--- config.mk ---
export PLATFORM = asap7
export DESIGN_NAME = router_input_port
export DESIGN_NICKNAME = d
export VERILOG_FILES = /design/src/rtl/router_input_port.sv
export SDC_FILE = /design/constraint.sdc
export NUM_CORES = 1
export LEC_CHECK = 0
export BUFFER_PORTS_ARGS = -buffer_cell BUFx2_ASAP7_75t_R
export CELL_PAD_IN_SITES_DETAIL_PLACEMENT = 0
export CELL_PAD_IN_SITES_GLOBAL_PLACEMENT = 2
export CORE_MARGIN = 2
export CORE_UTILIZATION = 35
export CORNER = WC
export DETAILED_ROUTE_END_ITERATION = 10
export PLACE_DENSITY_LB_ADDON = 0.15
export SKIP_CTS_REPAIR_TIMING = 1
export SYNTH_ARGS = -nofsm -noshare
export SYNTH_HDL_FRONTEND = slang
export SYNTH_SLANG_ARGS = --single-unit
--- constraint.sdc ---
# times in ps, capacitances in fF
create_clock -name clock -period 900 [get_ports clock]
set_clock_uncertainty 15 [all_clocks]
set_input_delay 0 -clock clock [delete_from_list [all_inputs] [get_ports clock]]
set_output_delay 0 -clock clock [all_outputs]
set_load 0.5 [all_outputs]
--- src/rtl/router_input_port.sv ---
// Input-lane front end: deserializes one framed serial lane, checks the framing
// and hands each complete packet to the fabric through a valid/ready holding register.
module router_input_port #(
    parameter int PAD_MAX   = 15,
    parameter int DATA_BITS = 32
) (
    input  logic                 clock,
    input  logic                 reset_n,
    input  logic                 frame_n,
    input  logic                 valid_n,
    input  logic                 di,
    output logic                 pkt_valid,
    input  logic                 pkt_ready,
    output logic [3:0]           pkt_da,
    output logic [DATA_BITS-1:0] pkt_data,
    output logic                 err_proto,
    output logic                 err_drop,
    output logic [7:0]           pkt_cnt
);

    localparam int PAD_W = $clog2(PAD_MAX + 2);
    localparam int BIT_W = $clog2(DATA_BITS);
    localparam logic [PAD_W-1:0] PAD_LIMIT = PAD_W'(PAD_MAX);
    localparam logic [BIT_W-1:0] LAST_BIT  = BIT_W'(DATA_BITS - 1);

    typedef enum logic [2:0] {
        S_IDLE,
        S_ADDR,
        S_PAD,
        S_DATA,
        S_DRAIN
    } state_t;

    state_t               state;
    state_t               state_next;
    logic [1:0]           addr_cnt;
    logic [1:0]           addr_cnt_next;
    logic [PAD_W-1:0]     pad_cnt;
    logic [PAD_W-1:0]     pad_cnt_next;
    logic [BIT_W-1:0]     bit_cnt;
    logic [BIT_W-1:0]     bit_cnt_next;
    logic [3:0]           da_sh;
    logic [3:0]           da_sh_next;
    logic [DATA_BITS-2:0] data_sh;
    logic [DATA_BITS-2:0] data_sh_next;
    logic [DATA_BITS-2:0] data_shifted;
    logic [DATA_BITS-1:0] assembled;
    logic                 proto_det;
    logic                 complete;

    // Payload arrives LSB first: shift in at the top so bit 0 ends at position 0;
    // the final bit is appended directly so the load happens on the completion edge.
    assign data_shifted = {di, data_sh[DATA_BITS-2:1]};
    assign assembled    = {di, data_sh};

    always_comb begin
        state_next    = state;
        addr_cnt_next = addr_cnt;
        pad_cnt_next  = pad_cnt;
        bit_cnt_next  = bit_cnt;
        da_sh_next    = da_sh;
        data_sh_next  = data_sh;
        proto_det     = 1'b0;
        complete      = 1'b0;

        case (state)
            S_IDLE: begin
                if (!frame_n) begin
                    if (valid_n) begin
                        da_sh_next    = {3'b000, di};
                        addr_cnt_next = 2'd1;
                        state_next    = S_ADDR;
                    end else begin
                        proto_det  = 1'b1;
                        state_next = S_DRAIN;
                    end
                end
            end

            S_ADDR: begin
                if (frame_n) begin
                    proto_det  = 1'b1;
                    state_next = S_IDLE;
                end else if (!valid_n) begin
                    proto_det  = 1'b1;
                    state_next = S_DRAIN;
                end else begin
                    da_sh_next[addr_cnt] = di;
                    addr_cnt_next        = addr_cnt + 2'd1;
                    if (addr_cnt == 2'd3) begin
                        pad_cnt_next = '0;
                        state_next   = S_PAD;
                    end
                end
            end

            S_PAD: begin
                if (frame_n) begin
                    proto_det  = 1'b1;
                    state_next = S_IDLE;
                end else if (valid_n) begin
                    if (pad_cnt == PAD_LIMIT) begin
                        proto_det  = 1'b1;
                        state_next = S_DRAIN;
                    end else begin
                        pad_cnt_next = pad_cnt + PAD_W'(1);
                    end
                end else begin
                    data_sh_next = data_shifted;
                    bit_cnt_next = BIT_W'(1);
                    state_next   = S_DATA;
                end
            end

            S_DATA: begin
                if (valid_n) begin
                    proto_det  = 1'b1;
                    state_next = S_DRAIN;
                end else if (bit_cnt != LAST_BIT) begin
                    if (frame_n) begin
                        proto_det  = 1'b1;
                        state_next = S_IDLE;
                    end else begin
                        data_sh_next = data_shifted;
                        bit_cnt_next = bit_cnt + BIT_W'(1);
                    end
                end else if (frame_n) begin
                    complete   = 1'b1;
                    state_next = S_IDLE;
                end else begin
                    proto_det  = 1'b1;
                    state_next = S_DRAIN;
                end
            end

            S_DRAIN: begin
                if (frame_n && valid_n) begin
                    state_next = S_IDLE;
                end
            end

            default: begin
                state_next = S_IDLE;
            end
        endcase
    end

    always_ff @(posedge clock or negedge reset_n) begin
        if (!reset_n) begin
            state    <= S_IDLE;
            addr_cnt <= '0;
            pad_cnt  <= '0;
            bit_cnt  <= '0;
            da_sh    <= '0;
            data_sh  <= '0;
        end else begin
            state    <= state_next;
            addr_cnt <= addr_cnt_next;
            pad_cnt  <= pad_cnt_next;
            bit_cnt  <= bit_cnt_next;
            da_sh    <= da_sh_next;
            data_sh  <= data_sh_next;
        end
    end

    // A pop on the completion edge frees the slot in time for the new packet.
    always_ff @(posedge clock or negedge reset_n) begin
        if (!reset_n) begin
            pkt_valid <= 1'b0;
            pkt_da    <= '0;
            pkt_data  <= '0;
            pkt_cnt   <= '0;
            err_proto <= 1'b0;
            err_drop  <= 1'b0;
        end else begin
            err_proto <= proto_det;
            err_drop  <= 1'b0;
            if (complete) begin
                if (!pkt_valid || pkt_ready) begin
                    pkt_valid <= 1'b1;
                    pkt_da    <= da_sh;
                    pkt_data  <= assembled;
                    pkt_cnt   <= pkt_cnt + 8'd1;
                end else begin
                    err_drop <= 1'b1;
                end
            end else if (pkt_valid && pkt_ready) begin
                pkt_valid <= 1'b0;
            end
        end
    end

endmodule
==> results of run 1 <==
registers in the layout, indices dropped and copies added (netlist names):
signal / count
pkt_data: 32
pad_cnt: 5
pkt_da: 4
da_sh: 4
err_proto: 1
state: 3
pkt_valid: 1
pkt_cnt: 8
err_drop: 1
bit_cnt: 5
addr_cnt: 2
data_sh: 31
cell type report:
type	instances	area [sq um]	share of cell area, %
inverters	65	2.84	3.55
well taps	100	2.92	3.64
tie cells	97	4.24	5.30
repair buffers	74	5.57	6.96
flip-flops and latches	97	36.8	45.9
clock inverters	3	0.262	0.328
multi-input cells	258	25.9	32.3
clock buffers	13	1.55	1.93
power groups by stage:
stage | clock, mW | sequential (mW) | combinational, mW
after floorplan | 0 | 0.106 | 0.0574
after global placement | 0 | 0.113 | 0.0557
after detailed placement | 0 | 0.113 | 0.0561
after CTS | 0.0607 | 0.110 | 0.0562
after global routing | 0.0640 | 0.111 | 0.0609
final | 0.0587 | 0.110 | 0.0575
routing by layer:
layer	up-vias	part of all wire, %	GRT usage [%]
M1	1653	-	-
M2	2423	43	10.6
M3	157	48	8.93
M4	38	6.5	1.63
M5	0	2.6	1.35
M6	0	0	0
M7	-	0	0
logic make-up (layout without fill, tap and decap cells):
group | after synthesis | after routing | synth area share [%]
AND/OR/NAND/NOR | 141 | 141 | 18.7
buffers and inverters | 94 | 155 | 7.59
other | 1 | 97 | 0.0645
XOR/XNOR | 9 | 9 | 2.17
flip-flops | 97 | 97 | 54.2
AO/OA/AOI/OAI | 108 | 108 | 17.2
worst paths after layout:
kind | startpoint | end | slack (ps) | cells past startpoint
min in group clock | valid_n | state[0] | 5 | 5
max reg2reg | state[0] | pkt_data[16] | 251 | 5
min reg2reg | data_sh[0] | data_sh[0] | 71 | 1
max | state[0] | pkt_data[16] | 251 | 5
max in group asynchronous | reset_n | da_sh[3] | 777 | 5
min | reset_n | pkt_data[11] | 5 | 5
per-stage QoR:
stage	hold WS, ps	power, mW	cells	area (sq um)
after floorplan	-43.2	0.163	546	72.0
after global placement	34.4	0.168	674	76.9
after detailed placement	33.7	0.169	674	76.9
after CTS	-79.6	0.227	690	78.7
after global routing	2.10	0.236	707	80.0
final	4.57	0.226	707	80.0
worst max-delay path, stage by stage (launching register included):
cell and delay, ps:
DFFASRHQNx1 157, INVx1 82, AND3x1 58, AND5x1 114, BUFx5 99, OA21x2 61
cell usage after synthesis, drive strengths merged:
cell type / instances
OA22: 2
AOI21: 36
TIEHI: 1
OR2: 4
AO32: 4
NAND2: 45
OA33: 1
DFFASRHQN: 97
AND4: 3
BUF: 29
AND5: 1
AND3: 9
XOR2: 1
OAI21: 8
OR5: 6
NOR2: 10
OA21: 42
INV: 65
XNOR2: 8
OA211: 2
AND2: 39
OR4: 9
OR3: 15
AO21: 13
==> results.yml, run 1 <==
drt:
  ant_nets: 0
  drc: 0
  wirelength_m2_microns: 516
  drt-wirelength-per-cell_microns: 1.71
  via_count: 4271
  routed_wirelength_microns: 1210
  drt_iter0_markers: 84
  dr.pass1.iters: 4
  routed-wl-m3_microns: 579
  wl_m4_microns: 78
  viasPerCell: 6.04
global_route:
  grt_pass1_vias: 3859
  grt_pass1_wl_microns: 1940
  grt_max_degree: 67
  grtUsageTotal_pct: 4.61
  overflow: 0
floorplan:
  ioPinCount: 53
  floorplan.initialDensity_pct: 36.4
  core_sq_um: 187
  num_rows: 50
  die_area_sq_um: 321
  die_h_microns: 17.9
  fp.dieW_microns: 17.9
pwr:
  power_leakage_nw: 838
  vdd_drop_max_mv: 0.737
  power-per-cell-area_nw_per_um2: 2830
  p_switching_mw: 0.0791
  p_int_mw: 0.146
  p_clk_share_pct: 26.0
  swShare_pct: 35.0
  seqPwrFrac_pct: 48.6
  comb_power_share_pct: 25.4
clock_tree:
  clockBufferDepth: 2
  cts_buffers: 9
  root_buffer: "BUFx4"
  cts_htree_levels: 3
  clock-sinks: 97
  clk_pin_slew_ps: 44
  insertion_delay_ps: 97
  tritoncts: "built"
min_path:
  hp-class: "input port to async pin"
sta:
  hold_viol: 0
  rsz0062_at_grt: "false"
  setup-tns-final_ps: 0
  fmaxAchievable_ghz: 1.54
  final_max_slew_viol_count: 0
  setup-violations-final: 0
  period_needed_ps: 649
  relSlewSlack_pct: 27.4
  worst_pin_slew_ps: 232
  setup_ws_ps: 251
  period_share_pct: 72.1
flow_run:
  drv_cap: 0
final_layout:
  postLayoutCoreUtil_pct: 42.9
  final_cell_mix: "97 x DFFASRHQNx1, 97 x TIEHIx1, 72 x BUFx2, 65 x INVx1, 45 x NAND2x1"
  fill_cells: 1005
  area_growth_pct: 18.0
  nNetsFinal: 608
  n_antenna_cell: 0
  drive_gt1_share_pct: 30.8
yosys:
  synth_warnings: 1
  synth_cell_type_count: 27
  synthTopCellsByArea: "DFFASRHQNx1 54%, OA21x2 6.3%, AOI21x1 6.2%"
  yosys.area.top_type: "DFFASRHQNx1"
  synth_top_cell_area_share_pct: 54.2
  synth_seq_cells: 97
  avgSynthCellArea_sq_um: 0.151
  syn_area_sq_um: 67.8
  yosysSeqAreaShare_pct: 54.2
  syn_inst: 450
placed_design:
  portBuffers: 52
  gp_congestion: 0.513
  place_ws_ps: 272
  dpl.hpwl_microns: 852
setup_path:
  crit_arrival_ps: 702
  cp-end-kind: "flop"
  start_kind: "flop"
  critical_path_class: "flop to flop"
  critical_path_required_ps: 953
  path_max_fanout: 46
status:
  status: "complete, no violations"
(Power assumes the default switching activity.)
==> inputs of run 2 (changes only) <==
- clock period: 900 -> 590 ps (I/O delays scaled with it)
==> results.yml, run 2 (synthesis gave the netlist of run 1 again) <==
status:
  status: "complete, no violations"
final_layout:
  nNetsFinal: 616
  regMostFlops: "pkt_data"
  drive_gt1_share_pct: 31.7
  fill_cells: 992
  final_cell_mix: "97 x DFFASRHQNx1, 97 x TIEHIx1, 76 x BUFx2, 65 x INVx1, 45 x NAND2x1"
  reg_top3: "pkt_data: 32 flops, data_sh: 31 flops, pkt_cnt: 8 flops"
  largest_reg_flops: 32
  area_growth_pct: 18.8
  fin_area_sq_um: 80.6
  n_antenna_cell: 0
  postLayoutCoreUtil_pct: 43.2
setup_path:
  worst-path-buf-inv: 2
  path_cells: "OR5x1, INVx1, AND5x1, BUFx6f, OA21x2"
  cpPeakStageDelay_ps: 119
  start_kind: "flop"
  crit_arrival_ps: 591
  cp-end-kind: "flop"
  path_max_fanout: 50
  critical_path_class: "flop to flop"
  crit_family: "simple AND/OR/NAND/NOR gates"
  crit_slowest_cell: "DFFASRHQNx1"
  critical_path_required_ps: 643
floorplan:
  floorplan.initialDensity_pct: 36.4
  ioPinCount: 53
  die_h_microns: 17.9
  fp.dieW_microns: 17.9
  core_sq_um: 187
  num_rows: 50
  die_area_sq_um: 321
sta:
  hold_viol: 0
  setup-violations-final: 0
  setup-tns-final_ps: 0
  period_needed_ps: 538
  fmaxAchievable_ghz: 1.86
  period_share_pct: 91.1
  relSlewSlack_pct: 46.7
  worst_pin_slew_ps: 170
  final_max_slew_viol_count: 0
  rsz0062_at_grt: "false"
drt:
  dr.pass1.iters: 3
  ant_nets: 0
  routed_wirelength_microns: 1220
  drc: 0
  viasPerCell: 6.04
  via_count: 4321
  drt-wirelength-per-cell_microns: 1.70
  drt_iter0_markers: 104
placed_design:
  dpl.hpwl_microns: 827
  gp_congestion: 0.515
  place_area_sq_um: 77.4
  portBuffers: 52
pwr:
  vdd_drop_max_mv: 1.24
  power_leakage_nw: 851
  power-per-cell-area_nw_per_um2: 4250
  p_total_mw: 0.342
global_route:
  grt_max_degree: 69
  overflow: 0
  grtUsageTotal_pct: 4.63
  grt_pass1_vias: 3856
  grt_pass1_wl_microns: 1960
clock_tree:
  cts_buffers: 9
  tritoncts: "built"
  cts_htree_levels: 3
  clockBufferDepth: 2
  clk_pin_slew_ps: 41
  clock-sinks: 97
  insertion_delay_ps: 96
  root_buffer: "BUFx4"
flow_run:
  drv_cap: 0
min_path:
  hp-class: "input port to flop"
## run 2: cell count changes in the layout (fill, tap and decap cells not counted), sizes merged
cell,delta
BUF,+7
INV,+1
## run 2: layout make-up
cell class | count | area, sq um | area share (%)
sequential | 97 | 36.8 | 45.6
clock inverter | 4 | 0.321 | 0.398
tie | 97 | 4.24 | 5.27
inverter | 65 | 2.84 | 3.53
multi-input combinational | 258 | 25.9 | 32.1
tap | 100 | 2.92 | 3.62
timing repair buffer | 82 | 6.34 | 7.87
clock buffer | 12 | 1.27 | 1.57
## run 2: path summary, 6_finish.rpt
kind / from / to / slack [ps] / depth (start not counted)
max in group asynchronous: reset_n / data_sh[12] / 435 / 7
worst max-delay path: bit_cnt[2] / pkt_da[1] / 52 / 5
min in group asynchronous: reset_n / pkt_data[17] / 24 / 6
worst min register to register: da_sh[3] / da_sh[3] / 70 / 1
worst min-delay path: di / da_sh[0] / 4 / 5
worst max register to register: bit_cnt[2] / pkt_da[1] / 52 / 5
## run 2: per-layer routing
layer / wire [microns] / GRT usage [%] / vias to the layer above
M7: 0 / 0 / -
M6: 0 / 0 / 0
M5: 27 / 1.25 / 0
M4: 65 / 1.58 / 43
M3: 576 / 8.82 / 146
M2: 546 / 11.0 / 2462
M1: - / - / 1670
## run 2: worst min-delay path, cell delays in order
cell	delay, ps
BUFx2	23
BUFx2	27
BUFx2	35
AND3x1	25
OR2x2	32
## run 2: per-stage QoR
stage	hold WS [ps]	worst slack [ps]	cells
final	4.19	52.2	715
after floorplan	-43.2	103	546
after detailed placement	34.1	73.9	679
after CTS	-80.0	67.5	695
after global placement	34.1	79.0	679
after global routing	-0.0906	46.0	715
## run 2: power breakdown
group	total, mW	internal [mW]	leakage, nW	switching (mW)
logic	0.0979	0.0457	599	0.0516
clock network	0.0827	0.0323	25.9	0.0504
registers	0.162	0.141	226	0.0204
total	0.342	0.219	851	0.122
==> inputs of run 3 (changes only) <==
--- a/config.mk
+++ b/config.mk
@@ -10,5 +10,5 @@
 export CELL_PAD_IN_SITES_GLOBAL_PLACEMENT = 2
 export CORE_MARGIN = 2
-export CORE_UTILIZATION = 35
+export CORE_UTILIZATION = 37
 export CORNER = WC
 export DETAILED_ROUTE_END_ITERATION = 10
==> constraint.sdc (replaced) <==
# times in ps, capacitances in fF
create_clock -name clock -period 590 [get_ports clock]
set_clock_uncertainty 15 [all_clocks]
set_input_delay 29.5 -clock clock [delete_from_list [all_inputs] [get_ports clock]]
set_output_delay 29.5 -clock clock [all_outputs]
set_load 0.5 [all_outputs]
==> results.yml, run 3 (synthesis gave the netlist of run 1 again) <==
status:
  status: "complete, no violations"
sta:
  fmaxAchievable_ghz: 1.84
  setup-violations-final: 0
  setup_ws_ps: 46.8
  hold_viol: 0
  rsz0062_at_grt: "false"
  final_max_slew_viol_count: 0
  setup-tns-final_ps: 0
  worst_pin_slew_ps: 173
  relSlewSlack_pct: 45.8
  period_needed_ps: 543
  period_share_pct: 92.1
clock_tree:
  cts_htree_levels: 3
  root_buffer: "BUFx4"
  cts_buffers: 9
  clock-sinks: 97
  tritoncts: "built"
  clk_pin_slew_ps: 45
  insertion_delay_ps: 98
  clockBufferDepth: 2
final_layout:
  nNetsFinal: 608
  layout.cells.non_filler: 705
  final_cell_mix: "97 x DFFASRHQNx1, 97 x TIEHIx1, 67 x BUFx2, 65 x INVx1, 45 x NAND2x1"
  multiInputGateArea_sq_um: 25.9
  fill_cells: 955
  reg_top3: "pkt_data: 32 flops, data_sh: 31 flops, pkt_cnt: 8 flops"
  regMostFlops: "pkt_data"
  drive_gt1_share_pct: 30.8
  ff_latch_area_sq_um: 36.8
  n_antenna_cell: 0
  largest_reg_flops: 32
  area_growth_pct: 18.3
  fin_area_sq_um: 80.3
drt:
  routed-wl-m3_microns: 609
  drt_iter0_markers: 79
  drc: 0
  top_layer_used: "M5"
  dr.pass1.iters: 3
  wl_m4_microns: 69
  via_count: 4252
  wirelength_m2_microns: 494
  routed_wirelength_microns: 1200
  drt-wirelength-per-cell_microns: 1.70
  viasPerCell: 6.03
  ant_nets: 0
min_path:
  worstHoldStart: "valid_n"
  whs_path_depth: 4
  hp-class: "input port to flop"
  whs_endpoint: "err_drop"
pwr:
  vdd_drop_max_mv: 1.20
  p_total_mw: 0.345
  power-per-cell-area_nw_per_um2: 4300
  power_leakage_nw: 844
placed_design:
  gp_congestion: 0.519
  place_area_sq_um: 77.3
  dpl.hpwl_microns: 837
  portBuffers: 52
  place_ws_ps: 54.6
  dp.cells: 676
floorplan:
  die_h_microns: 17.5
  fp.dieW_microns: 17.5
  core_sq_um: 178
  die_area_sq_um: 308
  ioPinCount: 53
  num_rows: 49
  floorplan.initialDensity_pct: 38.1
flow_run:
  drv_cap: 0
setup_path:
  ff2ff_setup_slack_ps: 47
  cp-end-kind: "flop"
  critical_path_class: "flop to flop"
  crit-reg2reg-launch: "bit_cnt[1]"
  start_kind: "flop"
  critical_path_required_ps: 646
  reg2regPathDepth: 5
  path_max_fanout: 54
  r2r_end: "pkt_data[12]"
  crit_arrival_ps: 599
global_route:
  overflow: 0
  grt_pass1_wl_microns: 1940
  grt_pass1_vias: 3888
  grtUsageTotal_pct: 4.87
  grt_max_degree: 55
run 3: cell type report:
class                           instances  share of cell area [%]
Tap cell                               98                    3.56
Clock buffer                           10                    1.40
Timing Repair Buffer                   74                    7.16
Inverter                               65                    3.54
Sequential cell                        97                    45.8
Clock inverter                          6                   0.999
Multi-Input combinational cell        258                    32.2
Tie cell                               97                    5.29
run 3: per-stage QoR:
| step | hold WS, ps | utilization [%] |
|---|---|---|
| after floorplan | -13.7 | - |
| final | 21.6 | 45.1 |
| after detailed placement | 62.9 | 43.4 |
| after global routing | 16.2 | 45.1 |
| after CTS | -55.9 | 44.5 |
| after global placement | 62.9 | 43.4 |
run 3: how the worst max path moves through the flow:
stage                         endpoint  cells past startpoint       start
final                     pkt_data[12]                      5  bit_cnt[1]
after detailed placement  pkt_data[24]                      5  bit_cnt[1]
after floorplan             pad_cnt[0]                      6  pad_cnt[1]
after global routing        pkt_cnt[1]                      6  bit_cnt[1]
after CTS                   pkt_cnt[1]                      6  bit_cnt[1]
after global placement    pkt_data[12]                      5  bit_cnt[1]
run 3: critical path, cell delays in order, from the launching register on:
cell and delay (ps):
DFFASRHQNx1 126, OR5x1 111, INVx1 38, AND5x1 77
BUFx6f 71, OA21x2 58
run 3: where the power goes:
group	internal (mW)	switching [mW]	total, mW
combinational	0.0440	0.0503	0.0949
sequential	0.141	0.0209	0.162
clock	0.0323	0.0558	0.0881
run 3: layer usage:
| layer | vias up | GRT usage (%) |
|---|---|---|
| M2 | 2420 | 11.3 |
| M7 | - | 0 |
| M5 | 0 | 1.56 |
| M1 | 1654 | - |
| M6 | 0 | 0 |
| M3 | 136 | 9.51 |
| M4 | 42 | 1.43 |
